This run uses the ASAP7 PDK with modified .lib files. The gates' delay, capacitance and power values were changed, so the results differ from those of the original ASAP7. The other PDK files (.lef, .gds, wire RC) are unchanged.

**config.mk**
```make
export PLATFORM = asap7
export DESIGN_NAME = seg_scan_scheduler
export DESIGN_NICKNAME = d
export VERILOG_FILES = /design/src/rtl/seg_scan_scheduler.sv
export SDC_FILE = /design/constraint.sdc
export NUM_CORES = 1
export LEC_CHECK = 0
export ABC_AREA = 1
export ABC_CLOCK_PERIOD_IN_PS = 940
export BUFFER_PORTS_ARGS = -buffer_cell BUFx2_ASAP7_75t_R
export CELL_PAD_IN_SITES_DETAIL_PLACEMENT = 1
export CELL_PAD_IN_SITES_GLOBAL_PLACEMENT = 1
export CORE_MARGIN = 1
export CORE_UTILIZATION = 52
export CORNER = TC
export DETAILED_ROUTE_END_ITERATION = 8
export GPL_TIMING_DRIVEN = 0
export HOLD_SLACK_MARGIN = 12.0
export PLACE_DENSITY = 0.91
export SLEW_MARGIN = 25
export SYNTH_ARGS = -nofsm -noshare
export SYNTH_HDL_FRONTEND = slang
export SYNTH_SLANG_ARGS = --single-unit
export TC_NLDM_LIB_FILES = /design/modified/asap7sc7p5t_AO_RVT_TT_nldm_211120.lib /design/modified/asap7sc7p5t_INVBUF_RVT_TT_nldm_220122.lib /design/modified/asap7sc7p5t_OA_RVT_TT_nldm_211120.lib /design/modified/asap7sc7p5t_SIMPLE_RVT_TT_nldm_211120.lib /design/modified/asap7sc7p5t_SEQ_RVT_TT_nldm_220123.lib
export TNS_END_PERCENT = 100
```
**constraint.sdc**
```tcl
# times in ps, capacitances in fF
create_clock -name clock -period 940 [get_ports clock]
set_clock_uncertainty 10 [all_clocks]
set_input_delay 188 -clock clock [delete_from_list [all_inputs] [get_ports clock]]
set_output_delay 188 -clock clock [all_outputs]
set_load 2 [all_outputs]
```
**src/rtl/seg_scan_scheduler.sv**
```systemverilog
// seg_scan_scheduler: anode scan scheduler for an up-to-8-digit seven-segment
// display. Double-buffered digit registers (shadow written via valid/ready,
// copied to active atomically at the frame wrap), per-slot blanking interval
// against ghosting, per-slot enable / force-blank / leading-zero suppression.
// Optional feature: define SEG_SCAN_DIM_EN to add the 2-bit `dim` input that
// shortens the lit part of each SHOW window to (dim+1)/4 of its length.
module seg_scan_scheduler #(
  parameter int DIGITS       = 8,
  parameter int TICK_DIV     = 100000,
  parameter int BLANK_CYCLES = 16
) (
  input  logic       clock,
  input  logic       reset,
  input  logic       run,
  input  logic       wr_valid,
  output logic       wr_ready,
  input  logic [2:0] wr_addr,
  input  logic [4:0] wr_data,
  input  logic       commit,
  output logic       commit_done,
  input  logic [7:0] enable_mask,
  input  logic       lz_suppress,
`ifdef SEG_SCAN_DIM_EN
  input  logic [1:0] dim,
`endif
  output logic [7:0] AN,
  output logic [3:0] digit,
  output logic       digit_blank,
  output logic [2:0] slot_idx,
  output logic       frame_done
);

  localparam int CW       = (TICK_DIV > 2) ? $clog2(TICK_DIV) : 1;
  localparam int SHOW_LEN = TICK_DIV - BLANK_CYCLES;

  localparam logic [CW-1:0] BLANK_LAST = CW'(BLANK_CYCLES - 1);
  localparam logic [CW-1:0] SHOW_LAST  = CW'(SHOW_LEN - 1);
  localparam logic [2:0]    SLOT_LAST  = 3'(DIGITS - 1);

  typedef enum logic {BLANK, SHOW} state_t;

  state_t               state_q, state_d;
  logic [2:0]           slot_q, slot_d;
  logic [CW-1:0]        cnt_q, cnt_d;
  logic                 frame_done_q, frame_done_d;
  logic                 pending_q, pending_d;
  logic                 commit_done_q, commit_done_d;
  logic [DIGITS-1:0][4:0] shadow_q, shadow_d;
  logic [DIGITS-1:0][4:0] active_q, active_d;
  logic [7:0]           an_q, an_d;
  logic [3:0]           digit_q, digit_d;
  logic                 blank_q, blank_d;

  logic                 do_copy;
  logic [DIGITS-1:0]    supp;
  logic                 zero_run;
  logic [4:0]           sel_data;
  logic                 sel_supp;
  logic                 window_lit;
  logic                 lit;

  // Slot/phase sequencer: BLANK then SHOW per slot, wrap after the last slot.
  always_comb begin
    state_d      = state_q;
    slot_d       = slot_q;
    cnt_d        = cnt_q + 1'b1;
    frame_done_d = 1'b0;
    if (!run) begin
      state_d = BLANK;
      slot_d  = 3'd0;
      cnt_d   = '0;
    end else if (state_q == BLANK) begin
      if (cnt_q == BLANK_LAST) begin
        state_d = SHOW;
        cnt_d   = '0;
      end
    end else if (cnt_q == SHOW_LAST) begin
      state_d = BLANK;
      cnt_d   = '0;
      if (slot_q == SLOT_LAST) begin
        slot_d       = 3'd0;
        frame_done_d = 1'b1;
      end else begin
        slot_d = slot_q + 3'd1;
      end
    end
  end

  // Shadow writes and the shadow->active copy; while a commit is pending the
  // write port is closed so the snapshot stays exactly what was committed.
  always_comb begin
    shadow_d      = shadow_q;
    active_d      = active_q;
    pending_d     = pending_q;
    do_copy       = pending_q && (frame_done_d || !run);
    commit_done_d = do_copy;
    if (wr_valid && !pending_q) begin
      for (int k = 0; k < DIGITS; k++)
        if (wr_addr == 3'(k)) shadow_d[k] = wr_data;
    end
    if (do_copy) begin
      active_d  = shadow_q;
      pending_d = 1'b0;
    end else if (commit) begin
      pending_d = 1'b1;
    end
  end

  // Per-slot visibility, evaluated against the post-edge state so outputs
  // change on the same edge as slot/state.
  always_comb begin
    zero_run = 1'b1;
    supp     = '0;
    sel_data = '0;
    sel_supp = 1'b0;
    for (int k = DIGITS - 1; k >= 0; k--) begin
      zero_run = zero_run && (active_d[k][3:0] == 4'd0);
      supp[k]  = lz_suppress && zero_run && (k != 0);
    end
    for (int k = 0; k < DIGITS; k++) begin
      if (slot_d == 3'(k)) begin
        sel_data = active_d[k];
        sel_supp = supp[k];
      end
    end
`ifdef SEG_SCAN_DIM_EN
    window_lit = (int'(cnt_d) < (((int'(dim) + 1) * SHOW_LEN) / 4));
`else
    window_lit = 1'b1;
`endif
    lit = (state_d == SHOW) && window_lit && enable_mask[slot_d] &&
          !sel_data[4] && !sel_supp;
    an_d    = lit ? ~(8'd1 << slot_d) : 8'hFF;
    digit_d = lit ? sel_data[3:0] : 4'd0;
    blank_d = !lit;
  end

  // State, buffers and registered outputs.
  always_ff @(posedge clock) begin
    if (reset) begin
      state_q       <= BLANK;
      slot_q        <= 3'd0;
      cnt_q         <= '0;
      frame_done_q  <= 1'b0;
      pending_q     <= 1'b0;
      commit_done_q <= 1'b0;
      shadow_q      <= '0;
      active_q      <= '0;
      an_q          <= 8'hFF;
      digit_q       <= 4'd0;
      blank_q       <= 1'b1;
    end else begin
      state_q       <= state_d;
      slot_q        <= slot_d;
      cnt_q         <= cnt_d;
      frame_done_q  <= frame_done_d;
      pending_q     <= pending_d;
      commit_done_q <= commit_done_d;
      shadow_q      <= shadow_d;
      active_q      <= active_d;
      an_q          <= an_d;
      digit_q       <= digit_d;
      blank_q       <= blank_d;
    end
  end

  assign wr_ready    = !pending_q;
  assign commit_done = commit_done_q;
  assign frame_done  = frame_done_q;
  assign AN          = an_q;
  assign digit       = digit_q;
  assign digit_blank = blank_q;
  assign slot_idx    = slot_q;

endmodule

```
**asap7_excerpts/config.mk**
```make
# From asap7/config.mk (excerpt)
# A value set with ?= is a default, which the design's own settings replace.
export DONT_USE_CELLS          = *x1p*_ASAP7* *xp*_ASAP7*
export DONT_USE_CELLS          += SDF* ICG*
export IO_PLACER_H             ?= M4
export IO_PLACER_V             ?= M5
export PLACE_DENSITY ?= 0.60
export MIN_ROUTING_LAYER       ?= M2
export MIN_CLK_ROUTING_LAYER   ?= M4
export MAX_ROUTING_LAYER       ?= M7
```
**asap7_excerpts/tech.lef**
```lef
# From asap7/lef/asap7_tech_1x_201209.lef (excerpt)
LAYER M1
  TYPE ROUTING ;
  DIRECTION VERTICAL ;
  PITCH 0.036 ;
  WIDTH 0.018 ;
END M1
LAYER M2
  TYPE ROUTING ;
  DIRECTION HORIZONTAL ;
  WIDTH 0.018 ;
  PITCH 0.045 0.036 ;
END M2
LAYER M3
  TYPE ROUTING ;
  DIRECTION VERTICAL ;
  PITCH 0.036 ;
  WIDTH 0.018 ;
END M3
LAYER M4
  TYPE ROUTING ;
  DIRECTION HORIZONTAL ;
  PITCH 0.048 ;
  WIDTH 0.024 ;
END M4
LAYER M5
  TYPE ROUTING ;
  DIRECTION VERTICAL ;
  PITCH 0.048 ;
  WIDTH 0.024 ;
END M5
LAYER M6
  TYPE ROUTING ;
  DIRECTION HORIZONTAL ;
  PITCH 0.064 ;
  WIDTH 0.032 ;
END M6
LAYER M7
  TYPE ROUTING ;
  DIRECTION VERTICAL ;
  PITCH 0.064 ;
  WIDTH 0.032 ;
  TYPE ROUTING ;
  DIRECTION VERTICAL ;
END M7
# From asap7/lef/asap7sc7p5t_28_R_1x_220121a.lef (excerpt)
SITE asap7sc7p5t
  CLASS CORE ;
  SIZE 0.054 BY 0.270 ;
END asap7sc7p5t
```
**asap7_excerpts/setRC.tcl**
```tcl
# From asap7/setRC.tcl (excerpt)
# kohm/um and fF/um, for estimates until the routed wires are extracted.
set_layer_rc -layer M2 -resistance 4.62311E-02 -capacitance 1.84542E-01
set_layer_rc -layer M3 -resistance 3.63251E-02 -capacitance 1.53955E-01
set_layer_rc -layer M4 -resistance 2.03083E-02 -capacitance 1.89434E-01
set_layer_rc -layer M5 -resistance 1.93005E-02 -capacitance 1.71593E-01
set_layer_rc -layer M6 -resistance 1.18619E-02 -capacitance 1.76146E-01
set_layer_rc -layer M7 -resistance 1.25311E-02 -capacitance 1.47030E-01
set_wire_rc -signal -resistance 3.23151E-02 -capacitance 1.73323E-01
set_wire_rc -clock -resistance 5.13971E-02 -capacitance 1.44549E-01
```
**asap7_excerpts/modified/cells.lib**
```liberty
/* Modified .lib (not the original ASAP7 values) */
/* An excerpt, not the whole library; the values are the modified ones that the flow read. Cells:
   for some kinds of gate, the type with the most instances after synthesis of the first run. Some
   cells of the worst setup path after layout of the first run are included. Delay tables are given
   for some arcs of that path, cut to the rows and columns near its slews and loads. Further tables
   are examples, with their first few index points only. Units and nominal conditions, the same in
   each file, are given once. Everything else is left out. */
/* /design/modified/asap7sc7p5t_AO_RVT_TT_nldm_211120.lib (modified) */
library (asap7sc7p5t_AO_RVT_TT_nldm_211120) {
  delay_model : table_lookup;
  capacitive_load_unit (1,ff);
  leakage_power_unit : "1pW";
  time_unit : "1ps";
  voltage_unit : "1V";
  input_threshold_pct_fall : 50;
  input_threshold_pct_rise : 50;
  nom_voltage : 0.7;
  output_threshold_pct_fall : 50;
  output_threshold_pct_rise : 50;
  slew_lower_threshold_pct_fall : 10;
  slew_lower_threshold_pct_rise : 10;
  slew_upper_threshold_pct_fall : 90;
  slew_upper_threshold_pct_rise : 90;
  lu_table_template (delay_template_7x7_x1) {
    variable_1 : input_net_transition;
    variable_2 : total_output_net_capacitance;
  }
  cell (AO21x1_ASAP7_75t_R) {
    area : 0.08748;
    leakage_power () {
      value : 57.0265;
    }
    pin (Y) {
      direction : output;
      function : "(A1 * A2) + (B)";
      max_capacitance : 46.08;
      timing () {
        related_pin : "A1";
        timing_sense : positive_unate;
        timing_type : combinational;
        cell_rise (delay_template_7x7_x1) {
          index_1 ("5, 10");
          index_2 ("0.72, 1.44, 2.88");
          values ( \
            "28.945, 34.6262, 44.9494", \
            "30.8683, 36.5467, 46.8605" \
          );
        }
      }
    }
    pin (A1) {
      direction : input;
      capacitance : 0.717272;
    }
    pin (A2) {
      direction : input;
      capacitance : 0.735326;
    }
    pin (B) {
      direction : input;
      capacitance : 0.736251;
    }
  }
}
/* /design/modified/asap7sc7p5t_INVBUF_RVT_TT_nldm_220122.lib (modified) */
library (asap7sc7p5t_INVBUF_RVT_TT_nldm_211120) {
  lu_table_template (delay_template_7x7_x1) {
    variable_1 : input_net_transition;
    variable_2 : total_output_net_capacitance;
  }
  cell (BUFx2_ASAP7_75t_R) {
    area : 0.0729;
    leakage_power () {
      value : 75.0343;
    }
    pin (Y) {
      direction : output;
      function : "A";
      max_capacitance : 92.16;
    }
    pin (A) {
      direction : input;
      capacitance : 0.635792;
    }
  }
  cell (BUFx6f_ASAP7_75t_R) {
    area : 0.1458;
    pin (Y) {
      direction : output;
      function : "A";
      max_capacitance : 184.32;
      timing () {
        related_pin : "A";
        timing_sense : positive_unate;
        timing_type : combinational;
        cell_rise (delay_template_7x7_x1) {
          index_1 ("10, 20, 40, 80");
          index_2 ("5.76, 11.52, 23.04");
          values ( \
            "22.227, 27.2521, 36.6291", \
            "26.116, 31.1203, 40.4889", \
            "32.085, 37.1443, 46.5597", \
            "40.2428, 45.3901, 54.8177" \
          );
        }
      }
    }
    pin (A) {
      direction : input;
      capacitance : 1.43142;
    }
  }
  cell (INVx1_ASAP7_75t_R) {
    area : 0.04374;
    leakage_power () {
      value : 25.5794;
    }
    pin (Y) {
      direction : output;
      function : "!A";
      max_capacitance : 46.08;
    }
    pin (A) {
      direction : input;
      capacitance : 0.632327;
    }
  }
  cell (INVx2_ASAP7_75t_R) {
    area : 0.05832;
    pin (Y) {
      direction : output;
      function : "!A";
      max_capacitance : 92.16;
      timing () {
        related_pin : "A";
        timing_sense : negative_unate;
        timing_type : combinational;
        cell_rise (delay_template_7x7_x1) {
          index_1 ("40, 80");
          index_2 ("1.44, 2.88");
          values ( \
            "25.8719, 34.9453", \
            "34.8433, 47.4021" \
          );
        }
      }
    }
    pin (A) {
      direction : input;
      capacitance : 1.21667;
    }
  }
}
/* /design/modified/asap7sc7p5t_OA_RVT_TT_nldm_211120.lib (modified) */
library (asap7sc7p5t_OA_RVT_TT_nldm_211120) {
  lu_table_template (delay_template_7x7_x1) {
    variable_1 : input_net_transition;
    variable_2 : total_output_net_capacitance;
  }
  cell (OA211x2_ASAP7_75t_R) {
    area : 0.11664;
    leakage_power () {
      value : 82.3919;
    }
    pin (Y) {
      direction : output;
      function : "(A1 * B * C) + (A2 * B * C)";
      max_capacitance : 92.16;
      timing () {
        related_pin : "A1";
        timing_sense : positive_unate;
        timing_type : combinational;
        cell_rise (delay_template_7x7_x1) {
          index_1 ("5, 10, 20");
          index_2 ("1.44, 2.88");
          values ( \
            "42.7207, 49.5195", \
            "45.0088, 51.8161", \
            "50.0349, 56.8176" \
          );
        }
      }
    }
    pin (A1) {
      direction : input;
      capacitance : 0.600353;
    }
    pin (A2) {
      direction : input;
      capacitance : 0.635797;
    }
    pin (B) {
      direction : input;
      capacitance : 0.484389;
    }
    pin (C) {
      direction : input;
      capacitance : 0.497478;
    }
  }
}
/* /design/modified/asap7sc7p5t_SIMPLE_RVT_TT_nldm_211120.lib (modified) */
library (asap7sc7p5t_SIMPLE_RVT_TT_nldm_211120) {
  lu_table_template (delay_template_7x7_x1) {
    variable_1 : input_net_transition;
    variable_2 : total_output_net_capacitance;
  }
  power_lut_template (power_template_7x7_x1) {
    variable_1 : input_transition_time;
    variable_2 : total_output_net_capacitance;
  }
  cell (AND2x4_ASAP7_75t_R) {
    area : 0.1458;
    pin (Y) {
      direction : output;
      function : "(A * B)";
      max_capacitance : 184.32;
      timing () {
        related_pin : "B";
        timing_sense : positive_unate;
        timing_type : combinational;
        cell_rise (delay_template_7x7_x1) {
          index_1 ("20, 40");
          index_2 ("5.76, 11.52, 23.04");
          values ( \
            "29.9125, 36.8837, 49.9353", \
            "35.4457, 42.5288, 55.621" \
          );
        }
      }
    }
    pin (A) {
      direction : input;
      capacitance : 0.951223;
    }
    pin (B) {
      direction : input;
      capacitance : 0.917368;
    }
  }
  cell (AND3x1_ASAP7_75t_R) {
    area : 0.08748;
    leakage_power () {
      value : 60.456;
    }
    pin (Y) {
      direction : output;
      function : "(A * B * C)";
      max_capacitance : 46.08;
      internal_power () {
        related_pin : "C";
        rise_power (power_template_7x7_x1) {
          index_1 ("5, 10");
          index_2 ("0.72, 1.44, 2.88");
          values ( \
            "0.0663434, 0.0692374, 0.0723479", \
            "0.0641617, 0.0669231, 0.0700522" \
          );
        }
      }
    }
    pin (A) {
      direction : input;
      capacitance : 0.548472;
    }
    pin (B) {
      direction : input;
      capacitance : 0.514304;
    }
    pin (C) {
      direction : input;
      capacitance : 0.51363;
    }
  }
  cell (NAND2x1_ASAP7_75t_R) {
    area : 0.08748;
    leakage_power () {
      value : 40.1436;
    }
    pin (Y) {
      direction : output;
      function : "(!A) + (!B)";
      max_capacitance : 46.08;
      internal_power () {
        related_pin : "B";
        rise_power (power_template_7x7_x1) {
          index_1 ("5, 10");
          index_2 ("0.72, 1.44");
          values ( \
            "0.174506, 0.181447", \
            "0.16764, 0.173079" \
          );
        }
      }
    }
    pin (A) {
      direction : input;
      capacitance : 1.11891;
    }
    pin (B) {
      direction : input;
      capacitance : 1.11907;
    }
  }
  cell (NAND3x1_ASAP7_75t_R) {
    area : 0.16038;
    pin (Y) {
      direction : output;
      function : "(!A) + (!B) + (!C)";
      max_capacitance : 46.08;
      timing () {
        related_pin : "A";
        timing_sense : negative_unate;
        timing_type : combinational;
        cell_fall (delay_template_7x7_x1) {
          index_1 ("20, 40, 80");
          index_2 ("1.44, 2.88, 5.76");
          values ( \
            "14.4835, 19.3986, 28.1579", \
            "18.3714, 24.8917, 35.1377", \
            "22.6939, 31.633, 45.351" \
          );
        }
      }
      timing () {
        related_pin : "C";
        timing_sense : negative_unate;
        timing_type : combinational;
        cell_rise (delay_template_7x7_x1) {
          index_1 ("80, 160, 320");
          index_2 ("0.72, 1.44");
          values ( \
            "40.1107, 45.2699", \
            "56.1347, 62.785", \
            "80.4843, 89.5896" \
          );
        }
      }
    }
    pin (A) {
      direction : input;
      capacitance : 1.46175;
    }
    pin (B) {
      direction : input;
      capacitance : 1.42417;
    }
    pin (C) {
      direction : input;
      capacitance : 1.36504;
    }
  }
  cell (NOR2x1_ASAP7_75t_R) {
    area : 0.08748;
    leakage_power () {
      value : 42.6727;
    }
    pin (Y) {
      direction : output;
      function : "(!A * !B)";
      max_capacitance : 46.08;
      timing () {
        related_pin : "B";
        timing_sense : negative_unate;
        timing_type : combinational;
        cell_fall (delay_template_7x7_x1) {
          index_1 ("40, 80, 160");
          index_2 ("1.44, 2.88, 5.76");
          values ( \
            "33.668, 45.0714, 62.5973", \
            "44.6521, 60.3796, 83.7685", \
            "59.9444, 81.3417, 113.676" \
          );
        }
      }
    }
    pin (A) {
      direction : input;
      capacitance : 1.05143;
    }
    pin (B) {
      direction : input;
      capacitance : 1.06804;
    }
  }
  cell (OR2x2_ASAP7_75t_R) {
    area : 0.08748;
    leakage_power () {
      value : 78.0967;
    }
    pin (Y) {
      direction : output;
      function : "(A) + (B)";
      max_capacitance : 92.16;
      timing () {
        related_pin : "A";
        timing_sense : positive_unate;
        timing_type : combinational;
        cell_rise (delay_template_7x7_x1) {
          index_1 ("5, 10");
          index_2 ("1.44, 2.88, 5.76");
          values ( \
            "29.3435, 34.694, 44.2655", \
            "32.1414, 37.5172, 47.0931" \
          );
        }
      }
    }
    pin (A) {
      direction : input;
      capacitance : 0.50165;
    }
    pin (B) {
      direction : input;
      capacitance : 0.515556;
    }
  }
  cell (XOR2x2_ASAP7_75t_R) {
    area : 0.16038;
    leakage_power () {
      value : 153.149;
    }
    pin (Y) {
      direction : output;
      function : "(A * !B) + (!A * B)";
      max_capacitance : 92.16;
      timing () {
        related_pin : "A";
        timing_sense : positive_unate;
        timing_type : combinational;
        when : "!B";
        cell_rise (delay_template_7x7_x1) {
          index_1 ("5, 10, 20");
          index_2 ("1.44, 2.88, 5.76");
          values ( \
            "32.4762, 37.9841, 47.4236", \
            "34.1769, 39.681, 49.1203", \
            "37.3304, 42.8088, 52.2152" \
          );
        }
      }
    }
    pin (A) {
      direction : input;
      capacitance : 1.15105;
    }
    pin (B) {
      direction : input;
      capacitance : 1.21504;
    }
  }
}
/* /design/modified/asap7sc7p5t_SEQ_RVT_TT_nldm_220123.lib (modified) */
library (asap7sc7p5t_SEQ_RVT_TT_nldm_220123) {
  lu_table_template (delay_template_7x7) {
    variable_1 : input_net_transition;
    variable_2 : total_output_net_capacitance;
  }
  power_lut_template (passive_power_template_7x1) {
    variable_1 : input_transition_time;
  }
  cell (DFFHQNx1_ASAP7_75t_R) {
    area : 0.2916;
    leakage_power () {
      value : 140.14;
    }
    pin (QN) {
      direction : output;
      function : "IQN";
      max_capacitance : 46.08;
      timing () {
        related_pin : "CLK";
        timing_sense : non_unate;
        timing_type : rising_edge;
        cell_fall (delay_template_7x7) {
          index_1 ("5, 10, 20");
          index_2 ("2.88, 5.76");
          values ( \
            "68.9655, 83.5043", \
            "70.9992, 85.5385", \
            "74.8265, 89.3694" \
          );
        }
      }
    }
    pin (CLK) {
      direction : input;
      capacitance : 0.621904;
      internal_power () {
        when : "(!D * !QN)";
        fall_power (passive_power_template_7x1) {
          index_1 ("5, 10");
          values ( \
            "0.418901, 0.416396" \
          );
        }
      }
    }
    pin (D) {
      direction : input;
      capacitance : 0.732057;
    }
    ff (IQN,IQNN) {
      clocked_on : "CLK";
      next_state : "!D";
    }
  }
}
```
(results with the modified .lib)
Word level (Yosys, flattened, before mapping)
Index checks and enable logic that the tools add are counted.
W data, S select, Z words.

operators by class
  add/subtract/negate cells = 2
  $mul = 0
  div/mod/pow operators = 0
  magnitude comparators = 1
  equal/unequal tests = 17
  shifts and indexed selects = 1
  multiplexer cells = 33
  bitwise gates (word level) = 3
  reduce and logical (&&, ||, !) cells = 44

operators by type and width
  cell                     number
  $mux W17                 3
  $mux W40                 1
  $mux W5                  8
  $logic_not A4 Y1         7
  $eq A3 B3 Y1 const B     9
  $logic_and A1 B1 Y1      18
  $add A17 B1 Y17 const B  1
  $eq A17 B17 Y1 const B   1
  $eq A17 B4 Y1 const B    1
  $mux W1                  16
  $reduce_and A2 Y1        8
  $eq A3 B2 Y1 const B     4
  $mux W3                  4
  $not A8 Y8               1
  $shl A1 B3 Y8 const A    1
  $eq A3 B1 Y1 const B     2
  $logic_not A3 Y1         2
  $reduce_or A2 Y1         3
  $logic_not A1 Y1         5
  $lt A3 B4 Y1 const B     1
  $add A3 B1 Y3 const B    1
  $bmux W1 S3              1
  $not A1 Y1               2
  $logic_or A1 B1 Y1       1

word-level totals
  bits in registers = 117
  latch bits = 0
  RAM bits = 0
  ROM bits = 0
  memories = 0

Depth between registers and ports, before layout
Gate-level depths: netlist of the first run.

  depth in word-level cells = 27
  depth in mapped cells = 21

Worst setup path after synthesis of the first run
No wires, ideal clock.

  kind = reg-to-reg
  start point = register cnt_q[0]
  end point = register digit_q[3], in the netlist digit[3]
  setup time = 23.6 ps
  data arrival time = 568.3 ps
  required time = 906.4 ps
  slack = 338.1 ps
  stages on the path, launching flop included = 20
  buffers on the path = 1
  path through = DFFHQNx1 > INVx2 > AND4x2 > AND2x4 > NAND3x1 > AND2x2 > AND2x4 > NAND2x1 > NOR2x1 > NAND3x1 > NAND2x1 > NAND2x1 > NAND2x1 > NAND2x1 > NAND2x1 > NAND2x1 > NAND2x1 > NAND2x2 > BUFx6f > AND3x4

on the way
  word-level cells in the longest chain between the ends = 26

ends and longest elaborated chain
  item                               RTL line  text
  start, declared                    44        logic [CW-1:0] cnt_q, cnt_d;
  start signal, assigned             155       cnt_q <= cnt_d;
  $eq A17 B17 Y1                     77        end else if (cnt_q == SHOW_LAST) begin
  $mux W1                            77
  $mux W1                            72        end else if (state_q == BLANK) begin
  $mux W1                            68        if (!run) begin
  $logic_or A1 B1 Y1                 95        do_copy = pending_q && (frame_done_d || !run);
  $logic_and A1 B1 Y1                95
  $mux W40                           101       if (do_copy) begin
  $logic_not A4 Y1                   117       zero_run = zero_run && (active_d[k][3:0] == 4'd0);
  $logic_and A1 B1 Y1 (6 in series)  117
  $logic_and A1 B1 Y1                118       supp[k] = lz_suppress && zero_run && (k != 0);
  $mux W1 (7 in series)              121       if (slot_d == 3'(k)) begin
  $logic_not A1 Y1                   132       !sel_data[4] && !sel_supp;
  $logic_and A1 B1 Y1                132
  $not A1 Y1 (no line)               n/a
  $reduce_or A2 Y1 (no line)         n/a
  end signal, assigned               162       digit_q <= digit_d;
  end, declared                      51        logic [3:0] digit_q, digit_d;

Several ways; a longest one is shown, not always the timed one. The select of a mux whose other input is x is not followed.
A chain may end at the register's enable or synchronous reset.

Worst setup path after layout of the first run
Same ends and word-level chain as after synthesis.

The excerpt's cells in the synthesized netlist of the first run
cells by type
  library cell      number  area (um^2)
  NAND2x1           124     10.848
  DFFHQNx1          117     34.117
  INVx1             99      4.330
  AND3x1            73      6.386
  OA211x2           42      4.899
  NOR2x1            29      2.537
  BUFx2             24      1.750
  NAND3x1           20      3.208
  AO21x1            15      1.312
  OR2x2             8       0.700
  BUFx6f            5       0.729
  INVx2             5       0.292
  AND2x4            2       0.292
  XOR2x2            1       0.160
  other types (19)  111     11.547
  total             675     83.106

Slew, load and delay along the final worst setup path of the first run
Loads are pin plus wire capacitance. Wire resistance can move a delay away from a plain table lookup.

start of the path
  kind = reg-to-reg
  clock arrival at the launching flip-flop = 107.7 ps

arcs
  library cell  pins       edge in and out  wire delay to the input (ps)  input slew (ps)  load capacitance (fF)  cell delay (ps)  output arrival (ps)
  DFFHQNx1      CLK -> QN  rise -> fall     0.0                           19.4             3.97                   79.7             187.4
  INVx2         A -> Y     fall -> rise     1.0                           51.3             2.63                   36.6             224.9
  AND4x2        D -> Y     rise -> rise     0.2                           42.5             4.32                   55.2             280.4
  AND2x4        B -> Y     rise -> rise     0.8                           34.2             9.85                   37.6             318.7
  NAND3x1       A -> Y     rise -> fall     2.6                           33.2             1.99                   19.2             340.5
  AND2x2        B -> Y     fall -> fall     0.3                           26.7             2.38                   31.7             372.4
  AND2x4        B -> Y     fall -> fall     0.1                           15.1             5.75                   27.3             399.9
  NAND2x1       B -> Y     fall -> rise     0.7                           17.0             4.42                   29.9             430.4
  NOR2x1        B -> Y     rise -> fall     0.3                           62.0             4.89                   67.6             498.3
  NAND3x1       C -> Y     fall -> rise     0.3                           82.9             1.19                   44.1             542.7
  NAND2x1       B -> Y     rise -> fall     0.1                           42.1             1.22                   17.3             560.1
  NAND2x1       B -> Y     fall -> rise     0.1                           20.7             1.80                   20.0             580.2
  NAND2x1       B -> Y     rise -> fall     0.4                           24.7             1.23                   14.2             594.8
  NAND2x1       B -> Y     fall -> rise     0.1                           20.6             1.30                   17.7             612.6
  NAND2x1       B -> Y     rise -> fall     0.1                           20.3             1.31                   13.7             626.4
  NAND2x1       B -> Y     fall -> rise     0.1                           18.2             1.42                   17.4             643.9
  NAND2x1       B -> Y     rise -> fall     0.2                           21.4             2.38                   17.9             662.0
  NAND2x2       B -> Y     fall -> rise     0.2                           23.4             3.50                   20.8             683.0
  BUFx6f        A -> Y     rise -> rise     0.4                           32.9             15.00                  36.4             719.7
  AND3x4        A -> Y     rise -> rise     2.3                           34.4             0.89                   34.2             756.2

end of the path
  data arrival time = 756.2 ps
  required time = 1020.5 ps
  slack = 264.2 ps

(results with the modified .lib)
==> impl_metrics.env, run 1 <==
export IMPL_outcome="finished clean"
export IMPL_hp_class="reg2reg"
export IMPL_netlist_top_cells_area="DFFHQNx1 (41%), NAND2x1 (13%), AND3x1 (7.7%)"
export IMPL_clk_path_buf_depth=2
export IMPL_critPathSlowestCell="DFFHQNx1"
export IMPL_grt_total_usage=0.104
export IMPL_path_clk_slew_ps=19
export IMPL_hpwl_um=1350
export IMPL_ys_seq_area_frac=0.411
export IMPL_syn_nets=697
export IMPL_portBuffers=39
export IMPL_setup_tns_final_ps=0
export IMPL_crit_required_ps=1020
export IMPL_drive_gt1_frac=0.318
export IMPL_synth_cell_area_sq_um=83.1
export IMPL_cts_resized=0
export IMPL_peakVddDrop_v=0.000954
export IMPL_core_area_sq_um=156
export IMPL_min_delay_start="active_q[7]"
export IMPL_num_io_pins=41
export IMPL_r2r_start="cnt_q[0]"
export IMPL_r2r_slack_ps=264
export IMPL_synth_top_area_share=0.411
export IMPL_critical_path_class="reg2reg"
export IMPL_grt_pass1_wl_um=2790
export IMPL_slew_violations=0
export IMPL_dieArea_sq_um=214
export IMPL_fin_crit_sh=0.719
export IMPL_drv_cap=0
export IMPL_critical_path_arrival_ps=756
export IMPL_vias=5803
export IMPL_cts_root_buffer="BUFx4"
export IMPL_synth_cell_types=33
export IMPL_vias_per_cell=6.92
export IMPL_die_x_um=14.6
export IMPL_drtIter0Drc=108
export IMPL_rows=46
export IMPL_antenna_left=0
export IMPL_fmax_mhz=1480
export IMPL_cts_made_buffers=17
export IMPL_r2r_cells=19
export IMPL_worst_path_buf_inv=2
export IMPL_wl_per_cell_um=2.09
export IMPL_hold_ws_ps=67.2
export IMPL_first_pass_iters=3
export IMPL_cts_num_sinks=117
export IMPL_fin_area_sq_um=93.1
export IMPL_yosys_area_top_type="DFFHQNx1"
export IMPL_hold_path_cell_count=2
export IMPL_h_tree_depth=4
export IMPL_setup_viol=0
export IMPL_die_h_um=14.6
export IMPL_finalHoldViolCount=0
export IMPL_area_growth_pct=12.0
export IMPL_crit_chain="INVx2 > AND4x2 > AND2x4 > NAND3x1 > AND2x2 > AND2x4 > NAND2x1 > NOR2x1 > NAND3x1 > NAND2x1 > NAND2x1 > NAND2x1 > NAND2x1 > NAND2x1 > NAND2x1 > NAND2x1 > NAND2x2 > BUFx6f > AND3x4"
export IMPL_routed_wl_um=1750
export IMPL_grt_start_max_net_pins=17
export IMPL_fin_nets=755
export IMPL_endpoint_kind="flip-flop"
export IMPL_cts_tree="built"
export IMPL_diodes=0
export IMPL_cp_max_fo=10
export IMPL_post_cts_setup_buffer_count=0
export IMPL_grt_pass1_vias=5640
export IMPL_hold_buffers=0
export IMPL_drc_errors=0
export IMPL_synth_seq_cells=117
export IMPL_initial_core_util=0.532
export IMPL_period_minus_slack_ps=676
export IMPL_cp_start_kind="flip-flop"
export IMPL_critPathTopFamily="simple AND/OR/NAND/NOR gates"
export IMPL_dpl_cell_area_sq_um=88.6
export IMPL_leakage_nw=48.6
export IMPL_rsz0062_at_grt="no"
export IMPL_maxSlewHeadroom=0.394
export IMPL_synth_cells=675
export IMPL_yosys_warnings=1
export IMPL_overflow=0
export IMPL_max_stage_delay_ps=80
export IMPL_r2r_end="digit[3]"
export IMPL_gp_congestion=0.564
export IMPL_whs_endpoint="active_q[7]"
export IMPL_worst_pin_slew_ps=194
export IMPL_clkLatencyLatePin_ps=111
export IMPL_avgSynthCellArea_sq_um=0.123
export IMPL_power_density_mw_per_mm2=3230
export IMPL_cp_common_cell="NAND2x1"
==> metrics by stage <==
stage | instances | utilization | power, mW | setup WS, ps
6_report | 838 | 0.596 | 0.300 | 264
5_1_grt | 838 | 0.596 | 0.308 | 238
4_1_cts | 838 | 0.596 | 0.301 | 268
3_5_place_dp | 806 | 0.567 | 0.154 | 269
3_3_place_gp | 806 | 0.567 | 0.154 | 278
2_1_floorplan | 675 | - | 0.148 | 338
==> synthesized netlist by cell type, drive strengths merged <==
library cell / number
NAND2: 127
DFFHQN: 117
INV: 104
AND3: 75
AND2: 45
OA211: 42
BUF: 34
NOR2: 29
OA21: 25
NAND3: 21
AO21: 15
AND4: 9
OR2: 8
OR3: 8
OAI21: 5
AOI21: 3
AOI22: 3
AND5: 1
AOI211: 1
NOR3: 1
OR4: 1
XOR2: 1
==> flip-flops by register name, indices dropped and copies added (netlist names) <==
register	count
state_q	1
active_q	40
commit_done	1
slot_idx	3
cnt_q	17
pending_q	1
AN	8
shadow_q	40
digit_blank	1
digit	4
frame_done	1
==> layout by cell type, fill, tap and decap left out, types with 2 or more instances in the layout <==
master	n
AND2x2	43
AND2x4	2
AND3x1	73
AND4x1	8
AO21x1	15
AOI21x1	3
AOI22x1	3
BUFx10	16
BUFx2	63
BUFx3	3
BUFx6f	5
DFFHQNx1	117
INVx1	100
INVx2	9
INVx3	6
INVx4	4
NAND2x1	124
NAND2x2	3
NAND3x1	20
NOR2x1	29
OA211x2	42
OA21x2	25
OAI21x1	5
OR2x2	8
OR3x1	8
==> power by group <==
group | internal, mW | switching [mW]
Clock | 0.0744 | 0.0754
Combinational | 0.0129 | 0.0233
Sequential | 0.112 | 0.00233
Total | 0.199 | 0.101
==> worst max path at each step <==
| stage | start | endpoint | cells after the start |
|---|---|---|---|
| 2_1_floorplan | cnt_q[0] | digit[3] | 19 |
| 3_3_place_gp | run | digit[3] | 16 |
| 3_5_place_dp | run | digit[3] | 16 |
| 4_1_cts | cnt_q[0] | digit[3] | 19 |
| 5_1_grt | cnt_q[0] | digit[3] | 19 |
| 6_report | cnt_q[0] | digit[3] | 19 |
==> worst reg2reg max path, delay by kind of cell (launching register included) <==
| kind | cells | stage delay [ps] |
|---|---|---|
| buffers and inverters | 2 | 74 |
| DFF | 1 | 80 |
| and+or+nand+nor | 17 | 494 |
==> per-layer routing <==
metal / up-vias / wire length, um / track usage
M1: 2281 / - / -
M2: 3221 / 680 / 0.226
M3: 264 / 898 / 0.221
M4: 37 / 133 / 0.0298
M5: 0 / 40 / 0.0277
M6: 0 / 0 / 0
M7: - / 0 / 0
==> logic make-up (layout without fill, tap and decap cells) <==
group / Yosys count / count (layout) / synth area share
buf+inv: 138 / 209 / 0.0932
compound gates: 94 / 94 / 0.124
simple gates: 325 / 325 / 0.370
xor+xnor: 1 / 1 / 0.00193
flops: 117 / 117 / 0.411
==> area by class of cell <==
cell class	count	area, sq um
Fill cell	1158	63.2
Multi-Input combinational cell	420	41.2
Sequential cell	117	34.1
Inverter	104	4.62
Clock buffer	17	3.37
Buffer	34	3.12
Timing Repair Buffer	39	2.84
Tap cell	92	2.68
Clock inverter	15	1.06
No activity file was read; power rests on OpenSTA's default activity.
==> inputs of run 2 (changes only) <==
- ABC_CLOCK_PERIOD_IN_PS: 940 -> 640
- CORE_UTILIZATION: 52 -> 48
- PLACE_DENSITY: 0.91 -> 0.85
- clock period: 940 -> 640 ps (I/O delays scaled with it)
(results with the modified .lib)
==> impl_metrics.env, run 2 (synthesis results as in run 1) <==
export IMPL_final_cell_mix="NAND2x1 (125), DFFHQNx1 (117), INVx1 (95)"
export IMPL_wl_per_cell_um=2.07
export IMPL_core_area_sq_um=170
export IMPL_cts_tree="built"
export IMPL_cp_start_kind="flip-flop"
export IMPL_routed_wl_um=1770
export IMPL_rsz0062_at_grt="yes"
export IMPL_maxSlewHeadroom=0.381
export IMPL_dieArea_sq_um=230
export IMPL_setup_ws_ps=19.4
export IMPL_setup_viol=0
export IMPL_pre_cts_slack_ps=-17.5
export IMPL_cp_max_fo=10
export IMPL_grt_busiest_layer="M2"
export IMPL_hpwl_um=1320
export IMPL_route_m3_wl_um=918
export IMPL_m4_usage=0.0254
export IMPL_fin_crit_sh=0.970
export IMPL_dr_wl_m4_um=121
export IMPL_critical_path_arrival_ps=703
export IMPL_grt_start_max_net_pins=17
export IMPL_grt_pass1_wl_um=2750
export IMPL_rows=48
export IMPL_finalHoldViolCount=0
export IMPL_drive_gt1_frac=0.339
export IMPL_hold_ws_ps=47.9
export IMPL_path_clk_slew_ps=19
export IMPL_h_tree_depth=4
export IMPL_top_regs="active_q (40), shadow_q (40), cnt_q (17)"
export IMPL_worst_pin_slew_ps=198
export IMPL_endpoint_kind="flip-flop"
export IMPL_drc_errors=0
export IMPL_grt_pass1_vias=5604
export IMPL_area_growth_pct=14.2
export IMPL_die_h_um=15.2
export IMPL_wirelength_m2_um=691
export IMPL_fmax_mhz=1610
export IMPL_outcome="finished clean"
export IMPL_clk_path_buf_depth=2
export IMPL_die_x_um=15.2
export IMPL_first_pass_iters=3
export IMPL_diodes=0
export IMPL_period_minus_slack_ps=621
export IMPL_grt_use_m2=0.207
export IMPL_critical_path_class="reg2reg"
export IMPL_r2r_slack_ps=19
export IMPL_setup_tns_final_ps=0
export IMPL_cts_made_buffers=17
export IMPL_leakage_nw=50.2
export IMPL_portBuffers=39
export IMPL_hp_class="in2reg"
export IMPL_cts_num_sinks=117
export IMPL_grt_total_usage=0.0958
export IMPL_num_io_pins=41
export IMPL_antenna_left=0
export IMPL_peakVddDrop_v=0.00196
export IMPL_overflow=0
export IMPL_initial_core_util=0.489
export IMPL_fin_nets=769
export IMPL_drtIter0Drc=89
export IMPL_crit_required_ps=722
export IMPL_final_common_cell="NAND2x1"
export IMPL_m3_usage=0.206
export IMPL_drv_cap=0
export IMPL_power_density_mw_per_mm2=4680
export IMPL_slew_violations=0
export IMPL_gp_congestion=0.575
export IMPL_vias_per_cell=6.65
export IMPL_cts_root_buffer="BUFx4"
export IMPL_vias=5687
export IMPL_clkLatencyLatePin_ps=109
[run 2: final timing paths]
| path | startpoint | to | depth (start not counted) |
|---|---|---|---|
| setup / recovery | cnt_q[7] | digit[3] | 16 |
| hold / removal | run | cnt_q[0] | 2 |
| setup reg to reg | cnt_q[7] | digit[3] | 16 |
| hold reg to reg | active_q[8] | active_q[8] | 2 |
[run 2: area by class of cell]
type	count	area [sq um]
Tap cell	96	2.80
Fill cell	1224	75.2
Sequential cell	117	34.1
Timing Repair Buffer	52	4.04
Buffer	34	3.16
Clock inverter	14	1.24
Inverter	104	4.69
Multi-Input combinational cell	421	41.5
Clock buffer	17	3.37
[run 2: worst max-delay path, stage by stage, from the launching register on]
cell and delay (ps):
DFFHQNx1 85, NOR2x1 36, AND4x1 42, NAND3x2 32, NAND2x2 25, NAND2x2 33
BUFx3 43, OA21x2 55, NOR2x1 24, AND2x2 36, NAND2x1 16, NAND2x1 15
NAND2x1 14, AND2x2 25, AND3x2 38, BUFx6f 35, AND3x4 34
[run 2: where the power goes]
group | switching (mW) | total [mW] | internal [mW] | leakage, nW
clock | 0.112 | 0.221 | 0.109 | 3.31
sequential | 0.00339 | 0.168 | 0.165 | 15.7
combinational | 0.0349 | 0.0549 | 0.0200 | 31.2
total | 0.150 | 0.444 | 0.294 | 50.2
[run 2: through the flow]
stage                util  std cells  power, mW  instance area (sq um)
floorplan               -        675      0.217                   83.1
global placement    0.522        810      0.226                   88.7
detailed placement  0.522        810      0.227                   88.7
CTS                 0.554        848      0.444                   94.2
global route        0.558        855      0.456                   94.9
finish              0.558        855      0.444                   94.9
[run 2: layer usage]
metal  vias to the layer above  part of all wire
M7                           -                 0
M1                        2309                 -
M3                         233              0.52
M4                          44             0.068
M2                        3101              0.39
M6                           0                 0
M5                           0             0.021
[run 2: repair_timing]
item | 4_1_cts | 5_1_grt
resized for setup | 5 | 6
setup endpoints to repair | 1 | 10
hold buffers | 0 | 0
pin swaps | 4 | 0
cloned | 1 | 1
setup buffers | 6 | 6
==> inputs of run 3 (changes only) <==
- PLACE_DENSITY: 0.85 -> 0.86
(results with the modified .lib)
==> impl_metrics.env, run 3 (synthesis results as in run 1) <==
export IMPL_maxSlewHeadroom=0.366
export IMPL_vias_per_cell=6.79
export IMPL_initial_core_util=0.489
export IMPL_dpl_cell_area_sq_um=88.7
export IMPL_grt_pass1_wl_um=2750
export IMPL_drc_errors=0
export IMPL_critical_path_arrival_ps=710
export IMPL_path_clk_slew_ps=19
export IMPL_critical_path_class="reg2reg"
export IMPL_endpoint_kind="flip-flop"
export IMPL_min_delay_start="run"
export IMPL_rsz0062_at_grt="yes"
export IMPL_hpwl_um=1330
export IMPL_pre_cts_slack_ps=-20.6
export IMPL_finalNonFillerCells=864
export IMPL_startpoint="cnt_q[0]"
export IMPL_overflow=0
export IMPL_leakage_nw=51.2
export IMPL_cp_max_fo=10
export IMPL_routed_wl_um=1840
export IMPL_wirelength_m2_um=717
export IMPL_fmax_mhz=1580
export IMPL_numPlacedInstances=810
export IMPL_crit_required_ps=718
export IMPL_rows=48
export IMPL_core_area_sq_um=170
export IMPL_area_growth_pct=15.9
export IMPL_vias=5866
export IMPL_fillers=1238
export IMPL_clkLatencyLatePin_ps=110
export IMPL_h_tree_depth=4
export IMPL_top_regs="active_q (40), shadow_q (40), cnt_q (17)"
export IMPL_hold_buffers=0
export IMPL_period_minus_slack_ps=631
export IMPL_wl_per_cell_um=2.13
export IMPL_dieArea_sq_um=230
export IMPL_r2r_start="cnt_q[0]"
export IMPL_fin_crit_sh=0.987
export IMPL_diodes=0
export IMPL_fin_nets=778
export IMPL_power_density_mw_per_mm2=4660
export IMPL_num_io_pins=41
export IMPL_fin_area_sq_um=96.3
export IMPL_cp_start_kind="flip-flop"
export IMPL_antenna_left=0
export IMPL_portBuffers=39
export IMPL_dr_wl_m4_um=142
export IMPL_drive_gt1_frac=0.358
export IMPL_fin_total_pwr_mw=0.448
export IMPL_cts_num_sinks=117
export IMPL_grt_total_usage=0.0954
export IMPL_drv_cap=0
export IMPL_hp_class="in2reg"
export IMPL_slew_violations=0
export IMPL_grt_pass1_vias=5665
export IMPL_regArea_sq_um=34.1
export IMPL_multi_input_comb_area_sq_um=42.0
export IMPL_gp_congestion=0.559
export IMPL_finalHoldViolCount=0
export IMPL_worst_pin_slew_ps=203
export IMPL_peakVddDrop_v=0.00165
export IMPL_route_m3_wl_um=944
export IMPL_final_common_cell="NAND2x1"
export IMPL_drtIter0Drc=129
export IMPL_cts_root_buffer="BUFx4"
export IMPL_outcome="finished clean"
export IMPL_setup_viol=0
export IMPL_setup_ws_ps=8.56
export IMPL_final_cell_mix="NAND2x1 (120), DFFHQNx1 (116), INVx1 (97)"
export IMPL_cts_tree="built"
export IMPL_clk_path_buf_depth=2
export IMPL_die_h_um=15.2
export IMPL_first_pass_iters=4
export IMPL_die_x_um=15.2
export IMPL_cts_made_buffers=17
export IMPL_grt_start_max_net_pins=17
[run 3: cell types whose count changed in the layout (fill, tap and decap cells not counted), sizes merged]
cell,previous run,this run
BUF,103,112
[run 3: metrics by stage]
| stage | hold slack (ps) | TNS (ps) | utilization |
|---|---|---|---|
| after floorplan | 63.7 | 0 | - |
| after global placement | 65.1 | -8.73 | 0.522 |
| after detailed placement | 65.6 | -20.6 | 0.522 |
| after CTS | 44.5 | 0 | 0.552 |
| after global routing | 41.6 | -87.7 | 0.566 |
| final | 46.9 | 0 | 0.566 |
[run 3: layout make-up]
cell class                 instances  share of cell area
multi-input combinational        421               0.437
sequential                       117               0.354
timing repair buffer              61              0.0503
inverter                         104              0.0486
clock buffer                      17              0.0350
buffer                            34              0.0332
tap                               96              0.0291
clock inverter                    14              0.0129
[run 3: worst max-delay path: stages (launching register included)]
cell and delay [ps]:
DFFHQNx1 76, INVx2 33, AND4x2 53, AND2x4 35, NAND3x2 15, NAND2x2 31, BUFx6f 36, BUFx3 34
AND3x1 34, AO21x1 40, AND4x2 54, NAND3x2 17, NAND2x1 20, NAND2x1 13, AND3x4 36, BUFx2 39
NAND3x1 26
[run 3: power breakdown]
group / internal, mW / switching [mW] / total [mW]
Clock: 0.109 / 0.112 / 0.222
Sequential: 0.165 / 0.00362 / 0.168
Combinational: 0.0221 / 0.0364 / 0.0585
Total: 0.296 / 0.152 / 0.448
[run 3: repair_timing]
item | in CTS | in global routing
pin swaps | 2 | 12
gates resized for setup | 3 | 22
setup endpoints to repair | 1 | 10
setup buffers | 3 | 16
gates cloned | 1 | 3
[run 3: final timing paths]
path / to / slack [ps] / cells past startpoint
worst max register to register: AN[6] / 9 / 16
worst min register to register: cnt_q[3] / 67 / 2
worst max-delay path: AN[6] / 9 / 16
worst min-delay path: cnt_q[0] / 47 / 2
[run 3: layer usage]
metal / vias up / global-route usage / part of all wire
M7: - / 0 / 0
M6: 0 / 0 / 0
M5: 0 / 0.0230 / 0.020
M4: 38 / 0.0311 / 0.077
M3: 236 / 0.198 / 0.51
M2: 3266 / 0.210 / 0.39
M1: 2326 / - / -
